[src/rtl/wb_dma.sv]
// Single-channel Wishbone DMA: register slave port plus a word-copy master.
// One outstanding master request; NEXT drops cyc for a cycle between words.
`timescale 1ns/1ps
module wb_dma (
  input  logic        clk,
  input  logic        rst_n,
  input  logic        wbs_cyc,
  input  logic        wbs_stb,
  input  logic        wbs_we,
  input  logic [31:0] wbs_adr,
  input  logic [3:0]  wbs_sel,
  input  logic [31:0] wbs_dat_i,
  output logic [31:0] wbs_dat_o,
  output logic        wbs_ack,
  output logic        wbs_stall,
  output logic        wbm_cyc,
  output logic        wbm_stb,
  output logic        wbm_we,
  output logic [31:0] wbm_adr,
  output logic [3:0]  wbm_sel,
  output logic [31:0] wbm_dat_o,
  input  logic [31:0] wbm_dat_i,
  input  logic        wbm_ack,
  input  logic        wbm_err,
  input  logic        wbm_stall,
  output logic        irq
);

  typedef enum logic [2:0] {
    IDLE, RD_REQ, RD_WAIT, WR_REQ, WR_WAIT, NEXT
  } state_t;

  state_t      state;
  logic [29:0] src;
  logic [29:0] dst;
  logic [15:0] len;
  logic        busy;
  logic        done;
  logic        error;
  logic        req;
  logic        wr;
  logic        start;
  logic [31:0] rdata;
  logic        unused;

  assign wbs_stall = 1'b0;
  assign wbm_sel   = 4'hF;

  // A held strobe is one request: the ack cycle itself is not a new one.
  assign req   = wbs_cyc & wbs_stb & ~wbs_ack;
  assign wr    = req & wbs_we & ~busy;
  assign start = wr & (wbs_adr[3:2] == 2'd3) & wbs_dat_i[0];

  assign unused = ^{wbs_sel, wbs_adr[31:4], wbs_adr[1:0]};

  always_comb begin
    rdata = 32'h0;
    unique case (wbs_adr[3:2])
      2'd0: rdata = {src, 2'b00};
      2'd1: rdata = {dst, 2'b00};
      2'd2: rdata = {16'h0, len};
      2'd3: rdata = {29'h0, error, done, busy};
    endcase
  end

  always_ff @(posedge clk or negedge rst_n) begin
    if (!rst_n) begin
      state     <= IDLE;
      src       <= '0;
      dst       <= '0;
      len       <= '0;
      busy      <= 1'b0;
      done      <= 1'b0;
      error     <= 1'b0;
      wbs_ack   <= 1'b0;
      wbs_dat_o <= '0;
      wbm_cyc   <= 1'b0;
      wbm_stb   <= 1'b0;
      wbm_we    <= 1'b0;
      wbm_adr   <= '0;
      wbm_dat_o <= '0;
      irq       <= 1'b0;
    end else begin
      wbs_ack <= req;
      irq     <= 1'b0;
      if (req & ~wbs_we)
        wbs_dat_o <= rdata;
      if (wr) begin
        case (wbs_adr[3:2])
          2'd0:    src <= wbs_dat_i[31:2];
          2'd1:    dst <= wbs_dat_i[31:2];
          2'd2:    len <= wbs_dat_i[15:0];
          default: ;
        endcase
      end
      unique case (state)
        IDLE: begin
          if (start) begin
            done  <= 1'b0;
            error <= 1'b0;
            if (len == 16'd0) begin
              done <= 1'b1;
              irq  <= 1'b1;
            end else begin
              busy    <= 1'b1;
              state   <= RD_REQ;
              wbm_cyc <= 1'b1;
              wbm_stb <= 1'b1;
              wbm_we  <= 1'b0;
              wbm_adr <= {src, 2'b00};
            end
          end
        end
        RD_REQ: begin
          if (!wbm_stall) begin
            wbm_stb <= 1'b0;
            state   <= RD_WAIT;
          end
        end
        RD_WAIT: begin
          if (wbm_err) begin
            error   <= 1'b1;
            busy    <= 1'b0;
            irq     <= 1'b1;
            wbm_cyc <= 1'b0;
            state   <= IDLE;
          end else if (wbm_ack) begin
            wbm_dat_o <= wbm_dat_i;
            wbm_stb   <= 1'b1;
            wbm_we    <= 1'b1;
            wbm_adr   <= {dst, 2'b00};
            state     <= WR_REQ;
          end
        end
        WR_REQ: begin
          if (!wbm_stall) begin
            wbm_stb <= 1'b0;
            state   <= WR_WAIT;
          end
        end
        WR_WAIT: begin
          if (wbm_err) begin
            error   <= 1'b1;
            busy    <= 1'b0;
            irq     <= 1'b1;
            wbm_cyc <= 1'b0;
            wbm_we  <= 1'b0;
            state   <= IDLE;
          end else if (wbm_ack) begin
            src     <= src + 30'd1;
            dst     <= dst + 30'd1;
            len     <= len - 16'd1;
            wbm_cyc <= 1'b0;
            wbm_we  <= 1'b0;
            if (len == 16'd1) begin
              done  <= 1'b1;
              busy  <= 1'b0;
              irq   <= 1'b1;
              state <= IDLE;
            end else begin
              state <= NEXT;
            end
          end
        end
        NEXT: begin
          wbm_cyc <= 1'b1;
          wbm_stb <= 1'b1;
          wbm_adr <= {src, 2'b00};
          state   <= RD_REQ;
        end
        default: state <= IDLE;
      endcase
    end
  end

endmodule

[config.mk]
export PLATFORM = ihp-sg13g2
export DESIGN_NAME = wb_dma
export DESIGN_NICKNAME = d
export VERILOG_FILES = /design/src/rtl/wb_dma.sv
export SDC_FILE = /design/constraint.sdc
export NUM_CORES = 1
export LEC_CHECK = 0
export ABC_AREA = 0
export BUFFER_PORTS_ARGS = -buffer_cell sg13g2_buf_1
export CAP_MARGIN = 20
export CORE_MARGIN = 25
export CORE_UTILIZATION = 44
export DETAILED_ROUTE_END_ITERATION = 10
export PLACE_DENSITY = 0.72
export SYNTH_ARGS = -nofsm -noshare
export SYNTH_HDL_FRONTEND = slang
export SYNTH_SLANG_ARGS = --single-unit
[constraint.sdc]
create_clock -name clk -period 2.5 [get_ports clk]
set_clock_uncertainty 0.05 [all_clocks]
set_input_delay 0.375 -clock clk [delete_from_list [all_inputs] [get_ports clk]]
set_output_delay 0.375 -clock clk [all_outputs]
set_load 0.01 [all_outputs]
==> results of run 1 <==
[Yosys cell counts]
| master | count | area, um2 |
|---|---|---|
| buf_1 | 68 | 494 |
| nand4_1 | 18 | 196 |
| nor2_1 | 79 | 573 |
| nor4_2 | 5 | 109 |
| and4_1 | 9 | 131 |
| nand3_1 | 35 | 318 |
| or2_1 | 11 | 99.8 |
| and3_1 | 11 | 140 |
| a22oi_1 | 16 | 174 |
| a21o_1 | 20 | 254 |
| nor3_2 | 3 | 49.0 |
| mux4_1 | 1 | 38.1 |
| mux2_1 | 90 | 1630 |
| tielo | 1 | 7.26 |
| nand3b_1 | 5 | 63.5 |
| xnor2_1 | 2 | 29.0 |
| nor3_1 | 55 | 499 |
| nand2_1 | 79 | 573 |
| a21oi_1 | 63 | 572 |
| buf_16 | 3 | 136 |
| and2_1 | 23 | 209 |
| buf_4 | 7 | 102 |
| buf_8 | 1 | 23.6 |
| or3_1 | 5 | 63.5 |
| buf_2 | 35 | 318 |
| nand2b_2 | 1 | 14.5 |
| tiehi | 1 | 7.26 |
| nor4_1 | 25 | 272 |
| o21ai_1 | 100 | 907 |
| dfrbpq_1 | 181 | 8870 |
| xor2_1 | 3 | 43.5 |
| nand2b_1 | 12 | 109 |
| nor2b_1 | 7 | 63.5 |
| a221oi_1 | 46 | 668 |
| or4_1 | 4 | 58.1 |
| inv_1 | 63 | 343 |
[logic make-up (layout without fill, tap and decap cells)]
| logic type | count (synthesis) | after routing | share of synthesized area |
|---|---|---|---|
| flip-flops | 181 | 181 | 0.488 |
| XOR/XNOR | 5 | 5 | 0.00400 |
| multiplexers | 91 | 91 | 0.0920 |
| AND/OR/NAND/NOR | 387 | 387 | 0.195 |
| other | 2 | 7 | 0.000800 |
| buffers and inverters | 177 | 425 | 0.0780 |
| AO/OA/AOI/OAI | 245 | 245 | 0.142 |
[path summary, 6_finish.rpt]
kind	slack, ns	cells past startpoint	start	endpoint
setup / recovery	0.50	7	wbs_ack	src[1]
min in group asynchronous	0.43	2	rst_n	src[28]
max in group asynchronous	1.42	4	rst_n	wbm_adr[19]
hold reg to reg	0.23	2	wbs_dat_o[5]	wbs_dat_o[5]
setup reg to reg	0.50	7	wbs_ack	src[1]
hold / removal	0.13	3	wbs_dat_i[14]	len[14]
[worst max-delay path: stages, from the launching register on]
cell and delay [ns]:
dfrbpq_1 0.18, nand3b_1 0.33, nor4_2 0.42, or2_1 0.32, buf_1 0.26, buf_1 0.14
a21oi_1 0.06, a221oi_1 0.10
[report_power, final]
part	switching [W]	internal (W)	total, W
clock	0.000916	0.00191	0.00283
sequential	0.000675	0.00554	0.00622
combinational	0.00138	0.00117	0.00255
[metal layers]
metal,GRT usage,share of wire,vias to the layer above
Metal5,0,0.00085,-
Metal4,0.00139,0.037,2
Metal3,0.150,0.49,253
Metal2,0.197,0.47,4208
Metal1,-,-,4492
[stage by stage]
| step | cells | area [um2] |
|---|---|---|
| floorplan | 1093 | 18200 |
| global placement | 1281 | 19300 |
| finish | 1341 | 20900 |
| CTS | 1341 | 20900 |
| detailed placement | 1281 | 19300 |
| global route | 1341 | 20900 |
[state kept, by name, summed over array words and instances, names as in the netlist, 3 cells and up]
signal and cells:
wbs_dat_o 32, len 16, wbm_dat_o 32, dst 30
src 30, wbm_adr 30, state 3
[final cells by class]
| type | count | area share |
|---|---|---|
| Multi-Input combinational cell | 728 | 0.376 |
| Tie cell | 7 | 0.00243 |
| Clock inverter | 11 | 0.00287 |
| Clock buffer | 49 | 0.0720 |
| Sequential cell | 181 | 0.424 |
| Timing Repair Buffer | 302 | 0.106 |
| Inverter | 63 | 0.0164 |
==> impl_metrics.tcl, run 1 <==
set metrics [dict create \
    startpoint_type "flip-flop" \
    setup_viol 0 \
    dr.pass1.iters 5 \
    hold_buffers 0 \
    routed_via_density 6.68 \
    drt-total-wl_um 42600 \
    grt_usage 0.0859 \
    dieHeight_um 253 \
    grt_pass1_vias 9083 \
    post_cts_resized 0 \
    drtIter0Drc 549 \
    antenna_cells 0 \
    powerDensity_nw_per_um2 555 \
    synthDistinctLibCells 36 \
    wl_metal4_um 1560 \
    fin_nets 1440 \
    io_pins 214 \
    crit_path_max_fanout 8 \
    overflow 0 \
    io_buffers 172 \
    h-tree-depth 5 \
    drc_errors 0 \
    crit_required_ns 2.67 \
    multi_input_area_um2 7860 \
    dieArea_um2 64100 \
    fill_cells 2313 \
    totalPowerFinal_w 0.0116 \
    grt_start_max_net_pins 17 \
    vias 8955 \
    wl_metal2_um 20100 \
    maxSlewHeadroom 0.821 \
    tns_ns 0 \
    rsz0062_at_grt "false" \
    cts.sinks 181 \
    irDropWorstVdd_mv 15.4 \
    syn-cell-area_um2 18200 \
    endpoint_kind "flip-flop" \
    regArea_um2 8870 \
    grt_pass1_wl_um 64700 \
    final-hold-violation-count 0 \
    drive_gt1_frac 0.0529 \
    tightest_slew_ns 0.448 \
    syn_inst 1088 \
    leakagePower_nw 1340 \
    crit_arrival_ns 2.17 \
    ys_warn_count 1 \
    taps 0 \
    layout.cells.most_common_list "289 x buf_1, 181 x dfrbpq_1, 100 x o21ai_1" \
    min_path_type "in2reg" \
    synth_seq_cells 181 \
    cts_tree "done" \
    max_cap_violations 0 \
    place.gp.congestion 0.576 \
    clk_pin_slew_ns 0.03 \
    clock_path_buffers 3 \
    dp_slack_ns 0.299 \
    max_freq_ghz 0.500 \
    finish.utilization 0.515 \
    cts_buffers 49 \
    report.final.slew_viol_count 0 \
    clk-insertion-delay-late_ns 0.37 \
    violations "max-fanout violations" \
    finalWorstPathRequiredPeriod_ns 2.00 \
    post-cts-setup-buffers 0 \
    fin_hold_ws_ns 0.131 \
    start_util 0.447 \
    syn_avg_cell_area_um2 16.7 \
    cts_root_buf "buf_8" \
    drv_fanout 1 \
    coreArea_um2 40600 \
    criticalPathCategory "reg2reg" \
    wl_metal3_um 20900 \
    hpwl_um 34100 \
    area_growth_pct 15.1 \
    finalCritPeriodShare 0.800 \
    setup_slack_ns 0.500 \
    ys_seq_area_frac 0.488 \
    rows 53 \
    ant_nets 0 \
    antenna_found_initial 0 \
    wl_per_cell_um 31.7 \
    die_w_um 253 \
    final_common_cell "buf_1" \
    status "complete, but fails checks" \
]
Power figures use the tool's default switching activity.
==> run 2, diff against run 1 <==
--- a/config.mk
+++ b/config.mk
@@ -11,7 +11,7 @@
 export CORE_MARGIN = 25
 export CORE_UTILIZATION = 44
 export DETAILED_ROUTE_END_ITERATION = 10
-export PLACE_DENSITY = 0.72
+export PLACE_DENSITY = 0.74
 export SYNTH_ARGS = -nofsm -noshare
 export SYNTH_HDL_FRONTEND = slang
 export SYNTH_SLANG_ARGS = --single-unit
==> constraint.sdc (replaced) <==
create_clock -name clk -period 1.8 [get_ports clk]
set_clock_uncertainty 0.05 [all_clocks]
set_input_delay 0.27 -clock clk [delete_from_list [all_inputs] [get_ports clk]]
set_output_delay 0.27 -clock clk [all_outputs]
set_load 0.01 [all_outputs]
==> run 2 against run 1 <==
Net effect: the flow still finishes with violations (max-fanout violations); utilization rose by 2.5 points; largest cell class unchanged; sequential share of layout area fell by 1.9 points; final area rose by 4.8%; clock power rose by 41%; highest routed layer unchanged; register-to-register slack got worse by 0.33 ns; cell count rose by 5.5%; sequential power rose by 39%.
==> impl_metrics.tcl, run 2 (same netlist as run 1, synthesis figures left out) <==
set metrics [dict create \
    status "complete, but fails checks" \
    violations "max-fanout violations" \
    rows 53 \
    drc_errors 0 \
    fin_nets 1514 \
    max_cap_violations 0 \
    io_buffers 172 \
    regArea_um2 8870 \
    min_path_type "in2reg" \
    hpwl_um 34600 \
    antenna_found_initial 0 \
    leakagePower_nw 1320 \
    taps 0 \
    irDropWorstVdd_mv 21.7 \
    drt-total-wl_um 45200 \
    fin_hold_ws_ns 0.0409 \
    layout.cells.most_common_list "304 x buf_1, 181 x dfrbpq_1, 100 x o21ai_1" \
    reg2reg_from "wbs_ack" \
    dieArea_um2 64100 \
    drtIter0Drc 599 \
    dieHeight_um 253 \
    cp_num_buf_inv 2 \
    setup_viol 0 \
    start_util 0.447 \
    tns_ns 0 \
    final-hold-violation-count 0 \
    crit_arrival_ns 1.81 \
    ant_nets 0 \
    cts_root_buf "buf_8" \
    tightest_slew_ns 0.411 \
    overflow 0 \
    multi_input_area_um2 7860 \
    hold_path_end "dst[22]" \
    cts.sinks 181 \
    fin_area_um2 21900 \
    clock_path_buffers 3 \
    cts_buffers 49 \
    finalWorstPathRequiredPeriod_ns 1.63 \
    grt_pass1_wl_um 65500 \
    h-tree-depth 5 \
    criticalPathCategory "reg2reg" \
    grt_usage 0.0876 \
    clk_pin_slew_ns 0.03 \
    clk-insertion-delay-late_ns 0.39 \
    grt_pass1_vias 9351 \
    final_cells 1415 \
    worst_path_max_delay_cell "nor4_2" \
    finalCritPeriodShare 0.903 \
    die_w_um 253 \
    grt_start_max_net_pins 17 \
    post_dp_cell_area_um2 19800 \
    rr_worst_depth 7 \
    io_pins 214 \
    grt_use_metal2 0.199 \
    grt_use_metal3 0.151 \
    drive_gt1_frac 0.0693 \
    startpoint_type "flip-flop" \
    crit_family "simple AND/OR/NAND/NOR gates" \
    max_freq_ghz 0.615 \
    totalPowerFinal_w 0.0163 \
    worstReg2RegEnd "src[26]" \
    dr.pass1.iters 5 \
    path_common_cell "buf_1" \
    grtUsagemetal4 0.00537 \
    vias 9408 \
    grt-busiest-layer "Metal2" \
    post-cts-setup-buffers 0 \
    final_common_cell "buf_1" \
    place.gp.congestion 0.575 \
    crit_required_ns 1.98 \
    routed_via_density 6.65 \
    endpoint_kind "flip-flop" \
    largest_registers "wbm_dat_o x32, wbs_dat_o x32" \
    min_from "wbs_dat_i[24]" \
    r2r_setup_slack_ns 0.17 \
    fill_cells 2187 \
    coreArea_um2 40600 \
    drv_fanout 1 \
    crit_path_max_fanout 6 \
    cts_tree "done" \
    wl_per_cell_um 31.9 \
    dp.cells 1323 \
    rsz0062_at_grt "false" \
    slowest_delay_ns 0.23 \
    cp_cell_sequence "nand3b_1, buf_1, nor4_2, or2_1, buf_1, o21ai_1, a221oi_1" \
    powerDensity_nw_per_um2 746 \
    area_growth_pct 20.6 \
    report.final.slew_viol_count 0 \
    maxSlewHeadroom 0.836 \
    antenna_cells 0 \
    hold_depth 3 \
]
## run 2: changes by cell type in the layout (fill, tap and decap cells not counted)
| cell | delta |
|---|---|
| buf_1 | +15 |
| buf_4 | +9 |
| buf_2 | +13 |
| buf_8 | +5 |
| dlygate4sd3_1 | +32 |
## run 2: tightest hold or removal path: cells and delay by family
kind / cells / cell delay [ns]
AO/OA/AOI/OAI: 1 / 0.06
buffers and inverters: 2 / 0.11
## run 2: power breakdown
| group | internal (W) | total, W | switching, W |
|---|---|---|---|
| Clock | 0.00266 | 0.00398 | 0.00132 |
| Sequential | 0.00770 | 0.00862 | 0.000919 |
| Combinational | 0.00172 | 0.00373 | 0.00201 |
## run 2: worst max-delay path by stage
stage | slack, ns | startpoint | to | cells past startpoint
floorplan | 0.40 | wbm_err | len[8] | 8
global placement | 0.12 | wbs_cyc | src[12] | 8
detailed placement | 0.1 | wbs_cyc | wbm_adr[26] | 8
CTS | 0.18 | wbs_ack | src[26] | 7
global route | 0.0000009 | state[1] | wbm_adr[19] | 7
finish | 0.17 | wbs_ack | src[26] | 7
## run 2: what timing repair did
action / 4_1_cts / 5_1_grt
endpoints found under the setup margin: 0 / 3
hold buffers: 0 / 32
resized for setup: 0 / 1
hold endpoints to repair: 0 / 32
## run 2: cell type report
cell class,instances,area share
Clock buffer,49,0.0687
Clock inverter,11,0.00273
Inverter,63,0.0157
Multi-Input combinational cell,728,0.359
Sequential cell,181,0.405
Tie cell,7,0.00232
Timing Repair Buffer,376,0.147
## run 2: stage by stage
step | worst slack [ns] | util
6_report | 0.174 | 0.540
5_1_grt | 0.000000888 | 0.540
4_1_cts | 0.182 | 0.527
3_3_place_gp | 0.116 | 0.488
3_5_place_dp | 0.0972 | 0.488
2_1_floorplan | 0.398 | -
## run 2: routing by layer
| layer | vias to the layer above | wire, um |
|---|---|---|
| Metal1 | 4634 | - |
| Metal2 | 4415 | 21600 |
| Metal3 | 339 | 21200 |
| Metal4 | 20 | 2220 |
| Metal5 | - | 149 |
